$ cat src/rtl/riscv_hzrd_pkg.sv
// Shared types and constants for the RV64 hazard / pipeline-control unit.
package riscv_hzrd_pkg;

  localparam int unsigned REG_AW = 5;
  localparam int unsigned FWD_W  = 2;

  // Mul/div tracking FSM states
  typedef enum logic {
    ST_IDLE    = 1'b0,
    ST_MD_BUSY = 1'b1
  } md_state_e;

  typedef logic [FWD_W-1:0] fwd_sel_t;

  localparam fwd_sel_t FWD_RF  = 2'b00;
  localparam fwd_sel_t FWD_WB  = 2'b01;
  localparam fwd_sel_t FWD_MEM = 2'b10;

  // Stall/flush controls for the PC and the FD, DE, EM pipeline registers
  typedef struct packed {
    logic stall_pc;
    logic stall_fd;
    logic stall_de;
    logic stall_em;
    logic flush_fd;
    logic flush_de;
    logic flush_em;
  } hzrd_ctrl_t;

  // True when a writer with write enable targets a non-x0 register equal to rs
  function automatic logic reg_hit(input logic              we,
                                   input logic [REG_AW-1:0] rd,
                                   input logic [REG_AW-1:0] rs);
    return we && (rd != '0) && (rd == rs);
  endfunction

endpackage

$ cat src/rtl/riscv_hzrd_unit_fwd.sv
// Operand forwarding comparator for one execute-stage source register.
module riscv_hzrd_unit_fwd
  import riscv_hzrd_pkg::*;
(
  input  logic [REG_AW-1:0] rs_e_i,
  input  logic [REG_AW-1:0] rd_m_i,
  input  logic              regwrite_m_i,
  input  logic [REG_AW-1:0] rd_w_i,
  input  logic              regwrite_w_i,
  output fwd_sel_t          sel_o
);

  // Memory stage holds the younger result, so it wins over writeback
  always_comb begin
    sel_o = FWD_RF;
    if (reg_hit(regwrite_m_i, rd_m_i, rs_e_i)) begin
      sel_o = FWD_MEM;
    end else if (reg_hit(regwrite_w_i, rd_w_i, rs_e_i)) begin
      sel_o = FWD_WB;
    end
  end

endmodule

$ cat src/rtl/riscv_hzrd_unit.sv
// Hazard unit: forwarding selects, load-use / mul-div stalls, flushes,
// mul/div watchdog and a saturating stall-cycle counter.
module riscv_hzrd_unit
  import riscv_hzrd_pkg::*;
#(
  parameter int unsigned MD_MAX_CYCLES = 72,
  parameter int unsigned CNT_W         = 32
) (
  input  logic              i_riscv_hzrd_clk,
  input  logic              i_riscv_hzrd_rst,
  input  logic [REG_AW-1:0] i_riscv_hzrd_rs1addr_d,
  input  logic [REG_AW-1:0] i_riscv_hzrd_rs2addr_d,
  input  logic [REG_AW-1:0] i_riscv_hzrd_rs1addr_e,
  input  logic [REG_AW-1:0] i_riscv_hzrd_rs2addr_e,
  input  logic [REG_AW-1:0] i_riscv_hzrd_rdaddr_e,
  input  logic              i_riscv_hzrd_memread_e,
  input  logic [REG_AW-1:0] i_riscv_hzrd_rdaddr_m,
  input  logic              i_riscv_hzrd_regwrite_m,
  input  logic [REG_AW-1:0] i_riscv_hzrd_rdaddr_w,
  input  logic              i_riscv_hzrd_regwrite_w,
  input  logic              i_riscv_hzrd_mdstart_e,
  input  logic              i_riscv_hzrd_mddone,
  input  logic              i_riscv_hzrd_redirect_e,
  input  logic              i_riscv_hzrd_trap_m,
  input  logic              i_riscv_hzrd_cntclr,
  output logic              o_riscv_hzrd_stall_pc,
  output logic              o_riscv_hzrd_stall_fd,
  output logic              o_riscv_hzrd_stall_de,
  output logic              o_riscv_hzrd_stall_em,
  output logic              o_riscv_hzrd_flush_fd,
  output logic              o_riscv_hzrd_flush_de,
  output logic              o_riscv_hzrd_flush_em,
  output logic [FWD_W-1:0]  o_riscv_hzrd_fwda_sel,
  output logic [FWD_W-1:0]  o_riscv_hzrd_fwdb_sel,
  output logic              o_riscv_hzrd_md_timeout,
  output logic [CNT_W-1:0]  o_riscv_hzrd_stallcnt
);

  localparam int unsigned       MD_CNT_W = $clog2(MD_MAX_CYCLES);
  localparam logic [MD_CNT_W-1:0] MD_LAST = MD_CNT_W'(MD_MAX_CYCLES - 1);

  md_state_e             state_q, state_d;
  logic [MD_CNT_W-1:0]   cnt_q, cnt_d;
  logic                  md_expire_c;
  logic                  mdstall_c;
  logic                  load_use_c;
  logic                  md_timeout_q;
  logic [CNT_W-1:0]      stallcnt_q;
  hzrd_ctrl_t            ctrl_c;
  fwd_sel_t              fwda_c, fwdb_c;

  riscv_hzrd_unit_fwd u_fwd_a (
    .rs_e_i       (i_riscv_hzrd_rs1addr_e),
    .rd_m_i       (i_riscv_hzrd_rdaddr_m),
    .regwrite_m_i (i_riscv_hzrd_regwrite_m),
    .rd_w_i       (i_riscv_hzrd_rdaddr_w),
    .regwrite_w_i (i_riscv_hzrd_regwrite_w),
    .sel_o        (fwda_c)
  );

  riscv_hzrd_unit_fwd u_fwd_b (
    .rs_e_i       (i_riscv_hzrd_rs2addr_e),
    .rd_m_i       (i_riscv_hzrd_rdaddr_m),
    .regwrite_m_i (i_riscv_hzrd_regwrite_m),
    .rd_w_i       (i_riscv_hzrd_rdaddr_w),
    .regwrite_w_i (i_riscv_hzrd_regwrite_w),
    .sel_o        (fwdb_c)
  );

  assign load_use_c = i_riscv_hzrd_memread_e && (i_riscv_hzrd_rdaddr_e != '0) &&
                      ((i_riscv_hzrd_rdaddr_e == i_riscv_hzrd_rs1addr_d) ||
                       (i_riscv_hzrd_rdaddr_e == i_riscv_hzrd_rs2addr_d));

  // FSM state, busy-cycle count and registered watchdog pulse
  always_ff @(posedge i_riscv_hzrd_clk) begin
    if (i_riscv_hzrd_rst) begin
      state_q      <= ST_IDLE;
      cnt_q        <= '0;
      md_timeout_q <= 1'b0;
    end else begin
      state_q      <= state_d;
      cnt_q        <= cnt_d;
      md_timeout_q <= md_expire_c;
    end
  end

  // Next state: a trap abandons any in-flight mul/div without a timeout
  always_comb begin
    state_d     = state_q;
    cnt_d       = cnt_q;
    md_expire_c = 1'b0;
    if (i_riscv_hzrd_trap_m) begin
      state_d = ST_IDLE;
      cnt_d   = '0;
    end else begin
      case (state_q)
        ST_IDLE: begin
          if (i_riscv_hzrd_mdstart_e && !i_riscv_hzrd_mddone) begin
            state_d = ST_MD_BUSY;
            cnt_d   = MD_CNT_W'(1);
          end
        end
        ST_MD_BUSY: begin
          if (i_riscv_hzrd_mddone) begin
            state_d = ST_IDLE;
            cnt_d   = '0;
          end else if (cnt_q < MD_LAST) begin
            cnt_d = cnt_q + MD_CNT_W'(1);
          end else begin
            state_d     = ST_IDLE;
            cnt_d       = '0;
            md_expire_c = 1'b1;
          end
        end
        default: begin
          state_d = ST_IDLE;
          cnt_d   = '0;
        end
      endcase
    end
  end

  // FSM output plus prioritised stall/flush resolution
  always_comb begin
    mdstall_c = 1'b0;
    ctrl_c    = '0;
    case (state_q)
      ST_IDLE:    mdstall_c = i_riscv_hzrd_mdstart_e && !i_riscv_hzrd_mddone;
      ST_MD_BUSY: mdstall_c = !i_riscv_hzrd_mddone && (cnt_q < MD_LAST);
      default:    mdstall_c = 1'b0;
    endcase
    if (i_riscv_hzrd_rst || i_riscv_hzrd_trap_m) begin
      ctrl_c.flush_fd = 1'b1;
      ctrl_c.flush_de = 1'b1;
      ctrl_c.flush_em = 1'b1;
    end else if (mdstall_c) begin
      ctrl_c.stall_pc = 1'b1;
      ctrl_c.stall_fd = 1'b1;
      ctrl_c.stall_de = 1'b1;
      ctrl_c.stall_em = 1'b1;
      ctrl_c.flush_em = 1'b1;
    end else if (i_riscv_hzrd_redirect_e) begin
      ctrl_c.flush_fd = 1'b1;
      ctrl_c.flush_de = 1'b1;
    end else if (load_use_c) begin
      ctrl_c.stall_pc = 1'b1;
      ctrl_c.stall_fd = 1'b1;
      ctrl_c.flush_de = 1'b1;
    end
  end

  // Saturating count of cycles with the FD register held
  always_ff @(posedge i_riscv_hzrd_clk) begin
    if (i_riscv_hzrd_rst || i_riscv_hzrd_cntclr) begin
      stallcnt_q <= '0;
    end else if (ctrl_c.stall_fd && (stallcnt_q != {CNT_W{1'b1}})) begin
      stallcnt_q <= stallcnt_q + CNT_W'(1);
    end
  end

  assign o_riscv_hzrd_stall_pc   = ctrl_c.stall_pc;
  assign o_riscv_hzrd_stall_fd   = ctrl_c.stall_fd;
  assign o_riscv_hzrd_stall_de   = ctrl_c.stall_de;
  assign o_riscv_hzrd_stall_em   = ctrl_c.stall_em;
  assign o_riscv_hzrd_flush_fd   = ctrl_c.flush_fd;
  assign o_riscv_hzrd_flush_de   = ctrl_c.flush_de;
  assign o_riscv_hzrd_flush_em   = ctrl_c.flush_em;
  assign o_riscv_hzrd_fwda_sel   = i_riscv_hzrd_rst ? FWD_RF : fwda_c;
  assign o_riscv_hzrd_fwdb_sel   = i_riscv_hzrd_rst ? FWD_RF : fwdb_c;
  assign o_riscv_hzrd_md_timeout = md_timeout_q;
  assign o_riscv_hzrd_stallcnt   = stallcnt_q;

endmodule
$ cat config.mk
export PLATFORM = ihp-sg13g2
export DESIGN_NAME = riscv_hzrd_unit
export DESIGN_NICKNAME = d
export VERILOG_FILES = /design/src/rtl/riscv_hzrd_pkg.sv /design/src/rtl/riscv_hzrd_unit_fwd.sv /design/src/rtl/riscv_hzrd_unit.sv
export SDC_FILE = /design/constraint.sdc
export NUM_CORES = 1
export LEC_CHECK = 0
export BUFFER_PORTS_ARGS = -buffer_cell sg13g2_buf_4
export CORE_MARGIN = 22
export CORE_UTILIZATION = 59
export CTS_BUF_LIST = sg13g2_buf_4 sg13g2_buf_8
export DETAILED_ROUTE_END_ITERATION = 16
export HOLD_SLACK_MARGIN = 0.05
export PLACE_DENSITY = 0.91
export SKIP_CTS_REPAIR_TIMING = 1
export SLEW_MARGIN = 20
export SYNTH_ARGS = -nofsm -noshare
export SYNTH_HDL_FRONTEND = slang
export SYNTH_SLANG_ARGS = --single-unit
$ cat constraint.sdc
create_clock -name i_riscv_hzrd_clk -period 4.14 [get_ports i_riscv_hzrd_clk]
set_clock_uncertainty 0.1 [all_clocks]
set_input_delay 0.621 -clock i_riscv_hzrd_clk [delete_from_list [all_inputs] [get_ports i_riscv_hzrd_clk]]
set_output_delay 0.621 -clock i_riscv_hzrd_clk [all_outputs]
set_load 0.05 [all_outputs]
# [Word-level counts from Yosys, hierarchy flattened]
# Cells that the tools add are included.
[totals] inputBits=45 elab_cells=63 out_inout_bits=44 register_bits=41
[op_classes] n_addsub=2 n_reduce_logical=20 n_eq_ne=8 magnitude_cmp=1 bitwise_logic=1 mux=27
[ops] cell="32-bit by 1-bit adder with 32-bit output, second input constant" n=1
[ops] cell="32-bit inequality test, second input constant" n=1
[ops] cell="5-bit equality test" n=6
[ops] cell="7-bit 2-to-1 mux" n=3
[ops] cell="2-bit 2-to-1 mux" n=9
[ops] cell="5-bit nonzero test" n=3
[ops] cell="7-bit one-hot mux with 2 select lines" n=1
[ops] cell="1-bit logical AND" n=11
[ops] cell="1-bit 2-to-1 mux" n=10
[ops] cell="7-bit by 1-bit adder with 7-bit output, second input constant" n=1
[ops] cell="7-bit < comparator, second input constant" n=1
[ops] cell="4-bit 2-to-1 mux" n=1
[ops] cell="1-bit one-hot mux with 2 select lines" n=2
[ops] cell="4-bit OR reduction" n=1
[ops] cell="1-bit logical OR" n=3
[ops] cell="3-bit 2-to-1 mux" n=1
[ops] cell="2-bit inequality test, second input constant" n=1
[ops] cell="2-bit OR reduction" n=1
[ops] cell="1-bit zero test" n=1
[ops] cell="1-bit inverter" n=1

# [Logic depth before layout (Yosys ltp)]
[logic_depth] depth_word=8 mapped_depth=8 ltp_nobuf=6

# [Cells and area by module]
# From an unflattened synthesis, not the netlist that was laid out.
[unflattened] cells_unflattened=350 area_unflattened_um2=5152.9
[modules_own_cells] mod="riscv_hzrd_unit" cells_per_inst=310 area_each_um2=4637.6 seq_area_each_um2=2008.5 n_inst=1
[modules_own_cells] mod="riscv_hzrd_unit_fwd" cells_per_inst=20 area_each_um2=257.6 seq_area_each_um2=0.0 n_inst=2

# [Worst setup path before layout]
# Ideal clock, no wire load.
[synth_path] path_kind="input to output" start="in i_riscv_hzrd_rdaddr_m[3]" end="out o_riscv_hzrd_fwda_sel[0]" required_ns=3.419 arrival_ns=1.695 n_path_buf=0 setup_slack_ns=1.724 cell_stages=4 cell_sequence="or4_1 -> o21ai_1 -> nor4_1 -> nor4_1"
[synth_between] elab_chain_cells=5 elab_cells_between_ends=6 cone_classes="eq/ne: 1; mux: 2; reduce/logical: 3"
[synth_lines] item="start, declared" line_no="riscv_hzrd_unit.sv:17" rtl="input logic [REG_AW-1:0] i_riscv_hzrd_rdaddr_m,"
[synth_lines] item="5-bit nonzero test" line_no="riscv_hzrd_pkg.sv:34" rtl="return we && (rd != '0) && (rd == rs);"
[synth_lines] item="1-bit logical AND" line_no="riscv_hzrd_pkg.sv:34"
[synth_lines] item="1-bit logical AND (*)" line_no="riscv_hzrd_pkg.sv:34"
[synth_lines] item="2-bit 2-to-1 mux (*)" line_no="riscv_hzrd_unit_fwd.sv:16" rtl="if (reg_hit(regwrite_m_i, rd_m_i, rs_e_i)) begin"
[synth_lines] item="2-bit 2-to-1 mux (*)" line_no="riscv_hzrd_unit.sv:168" rtl="assign o_riscv_hzrd_fwda_sel = i_riscv_hzrd_rst ? FWD_RF : fwda_c;"
[synth_lines] item="end, declared" line_no="riscv_hzrd_unit.sv:33" rtl="output logic [FWD_W-1:0] o_riscv_hzrd_fwda_sel,"
# Mark *: on every way between the ends. The rest lies on a longest branch, timed or not.

# [Worst setup path after layout]
[layout_path] start="in i_riscv_hzrd_rdaddr_e[2]" end="out o_riscv_hzrd_stall_fd"
[layout_between] elab_chain_cells=7 elab_cells_between_ends=10 cone_classes="eq/ne: 2; mux: 4; reduce/logical: 4"
[layout_lines] item="start, declared" line_no="riscv_hzrd_unit.sv:15" rtl="input logic [REG_AW-1:0] i_riscv_hzrd_rdaddr_e,"
[layout_lines] item="5-bit equality test (tied with other cells)" line_no="riscv_hzrd_unit.sv:71" rtl="((i_riscv_hzrd_rdaddr_e == i_riscv_hzrd_rs1addr_d) ||"
[layout_lines] item="1-bit logical OR / 1-bit logical AND (equally long branches)" line_no="riscv_hzrd_unit.sv:71, riscv_hzrd_unit.sv:70"
[layout_lines] item="1-bit logical AND (*)" line_no="riscv_hzrd_unit.sv:70" rtl="assign load_use_c = i_riscv_hzrd_memread_e && (i_riscv_hzrd_rdaddr_e != '0) &&"
[layout_lines] item="2-bit 2-to-1 mux (*)" line_no="riscv_hzrd_unit.sv:145" rtl="end else if (load_use_c) begin"
[layout_lines] item="2-bit 2-to-1 mux (*)" line_no="riscv_hzrd_unit.sv:142" rtl="end else if (i_riscv_hzrd_redirect_e) begin"
[layout_lines] item="2-bit 2-to-1 mux (*)" line_no="riscv_hzrd_unit.sv:136" rtl="end else if (mdstall_c) begin"
[layout_lines] item="4-bit 2-to-1 mux (*)" line_no="riscv_hzrd_unit.sv:132" rtl="if (i_riscv_hzrd_rst || i_riscv_hzrd_trap_m) begin"
[layout_lines] item="end, declared" line_no="riscv_hzrd_unit.sv:27" rtl="output logic o_riscv_hzrd_stall_fd,"
# Marks and branches as above.

==> flow_summary.json <==
{
  "grtUsagemetal2_pct": 23.82,
  "reg2reg_depth": 9,
  "cp-end-kind": "output port",
  "yosysWarnings": 1,
  "worst_slew_pin_slew_ps": 394.9,
  "dp_cells": 475,
  "grt_max_degree": 9,
  "seq_area_frac_synth_pct": 39.28,
  "swShare_pct": 16.82,
  "clkSlewWorstSetupHoldPaths_ps": 40,
  "clk_latency_ps": 230,
  "synth_cell_type_count": 30,
  "grt_usage_pct": 8.552,
  "gr-usage-metal3_pct": 11.64,
  "drive_gt1_share_pct": 22.00,
  "portBuffers": 88,
  "seq_power_share_pct": 67.7,
  "wl_metal3_um": 4556,
  "internal_power_uw": 657.8,
  "status": "finished, final reports clean",
  "cts_tree": "done",
  "metal4_usage_pct": 0.3928,
  "clockBufferDepth": 2,
  "regToRegStartpoint": "cnt_q[3]$_SDFFE_PP0P_",
  "final_net_count": 531,
  "ys_top_cells_by_count": "41 x dfrbpq_1, 41 x inv_1, 39 x nand3_1, 29 x a21o_1, 26 x xor2_1",
  "synthTopCellsByArea": "dfrbpq_1 39%, xor2_1 7.4%, a21o_1 7.2%",
  "rows": 24,
  "drv_fanout": 0,
  "yosysTopAreaCell": "dfrbpq_1",
  "synthFlopType": "dfrbpq_1",
  "rrSetupSlack_ps": 2150,
  "combPwrFrac_pct": 9.7,
  "grt_most_used_layer": "Metal2",
  "p_sw_uw": 133.0,
  "tapCellCount": 0,
  "grt_pass1_wl_um": 18510,
  "dp_hpwl_um": 9745,
  "rsz0062_at_grt": "no",
  "pwr-share-clk_pct": 22.5,
  "gp_congestion": 0.5956,
  "drtAntennaViolNets": 0,
  "period_share_pct": 62.11,
  "dieArea_um2": 18790,
  "synthesis.area_um2": 5113,
  "startpoint_type": "input pin",
  "wl_per_cell_um": 23.54,
  "hold_path.class": "reg -> reg",
  "drc": 0,
  "detail_route.vias_per_cell": 5.756,
  "area_delta_synth_final_pct": 33.29,
  "syn_inst": 349,
  "cts-root-buf": "buf_4",
  "start_util_pct": 60.84,
  "io_pins": 89,
  "holdPathEnd": "cnt_q[6]$_SDFFE_PP0P_",
  "overflow": 0,
  "die_x_um": 137.1,
  "drtIter0Drc": 209,
  "p_per_area_nw_per_um2": 116.1,
  "dr_wl_metal4_um": 736,
  "finalHoldViolCount": 0,
  "cp.arrival_ps": 1850,
  "setup_viol_count_final": 0,
  "avgSynthCellArea_um2": 14.65,
  "detail_route.first_pass.iterations": 4,
  "cts_sinks": 41,
  "cap_violations": 0,
  "yosys.area.top_type_share_pct": 39.28,
  "period_needed_ps": 2571,
  "irDropWorstVdd_v": 0.001060,
  "final-max-slew-violation-count": 0,
  "hold_start": "cnt_q[6]$_SDFFE_PP0P_",
  "wl_metal2_um": 6263,
  "r2r-end": "o_riscv_hzrd_stallcnt[10]$_SDFFE_PP0P_",
  "antenna_found_initial": 0,
  "ys_ff_latch": 41,
  "p_leak_nw": 138.9,
  "setup_tns_ps": 0,
  "slew_headroom_pct": 84.25,
  "path_class": "in -> out",
  "fmax_ghz": 0.3889,
  "cts.htree.levels": 3,
  "cp.required_ps": 3420,
  "vias": 2826,
  "crit_fanout": 7,
  "wirelength_um": 11560,
  "fin_cells": 491,
  "core_um2": 8404,
  "antennaDiodeCount": 0,
  "dieHeight_um": 137.1,
  "cts_buffers": 9,
  "holdPathStages": 2,
  "first_global_vias": 2873
}
[placed cells by master (no fill, tap or decap)]
master and count:
a21o_1 29, a21oi_1 24, a21oi_2 8, a221oi_1 4, a22oi_1 1, and2_1 8
and3_1 6, and4_1 6, buf_1 14, buf_4 97, dfrbpq_1 41, inv_1 48
nand2_1 5, nand2b_1 2, nand3_1 39, nand4_1 9, nor2_1 19, nor2b_1 7
nor3_1 15, nor3_2 1, nor4_1 12, nor4_2 2, o21ai_1 10, or2_1 3
or3_1 1, or4_1 4, tiehi 41, xnor2_1 9, xor2_1 26
[metrics by stage]
| stage | area, um^2 | utilization, % | total power [mW] | hold WS, ps | worst slack, ps |
|---|---|---|---|---|---|
| 4_1_cts | 6815 | 81.09 | 0.7965 | 235.6 | 1592 |
| 6_report | 6815 | 81.09 | 0.7910 | 232.5 | 1569 |
| 3_5_place_dp | 6646 | 79.08 | 0.6184 | 212.2 | 1595 |
| 2_1_floorplan | 5403 | - | 0.5787 | 187.9 | 1724 |
| 5_1_grt | 6815 | 81.09 | 0.8158 | 256.0 | 1501 |
| 3_3_place_gp | 6646 | 79.08 | 0.6154 | 208.5 | 1765 |
[flip-flops by register name, indices dropped and copies added, names as in the netlist]
signal                   cells
state_q                      1
o_riscv_hzrd_stallcnt       32
cnt_q                        7
o_riscv_hzrd_md_timeout      1
[per-layer routing]
metal,up-vias,share of wire (%)
Metal4,0,6.4
Metal5,-,0
Metal2,1237,54
Metal3,92,39
Metal1,1497,-
[power groups by stage]
stage	Sequential (mW)	Clock, mW	Combinational [mW]
after floorplan	0.543	0	0.0359
after global placement	0.543	0	0.0727
after detailed placement	0.543	0	0.0756
after CTS	0.535	0.185	0.0759
after global routing	0.535	0.198	0.0827
final	0.536	0.178	0.0770
[cell families after synthesis]
kind of cell	count (synthesis)	share of synthesized area [%]
AO/OA/AOI/OAI	76	16.86
XOR/XNOR	35	9.936
buffers and inverters	57	7.026
flip-flops	41	39.28
other	1	0.1419
AND/OR/NAND/NOR	139	26.76
[final cells by class]
cell class                 instances  area (um^2)
clock inverter                     7        38.10
sequential                        41         2009
fill                             362         1589
tie                               41        297.6
clock buffer                       9        130.6
inverter                          41        223.2
timing repair buffer             102         1379
multi-input combinational        250         2738
[critical path, stage by stage]
cell     delay (ps)
buf_4            70
xor2_1          120
nor3_1          170
a22oi_1         140
o21ai_1         340
buf_1           220
buf_4           160
[worst max path at each step]
| stage | startpoint | end | slack [ps] | cells past startpoint |
|---|---|---|---|---|
| after floorplan | i_riscv_hzrd_rdaddr_m[3] | o_riscv_hzrd_fwda_sel[0] | 1720 | 4 |
| after global placement | i_riscv_hzrd_rdaddr_e[2] | o_riscv_hzrd_stall_fd | 1760 | 7 |
| after detailed placement | i_riscv_hzrd_rdaddr_e[2] | o_riscv_hzrd_stall_fd | 1600 | 7 |
| after CTS | i_riscv_hzrd_rdaddr_e[2] | o_riscv_hzrd_stall_fd | 1590 | 7 |
| after global routing | i_riscv_hzrd_rdaddr_e[2] | o_riscv_hzrd_stall_fd | 1500 | 7 |
| final | i_riscv_hzrd_rdaddr_e[2] | o_riscv_hzrd_stall_fd | 1570 | 7 |
No activity file was read; power rests on OpenSTA's default activity.
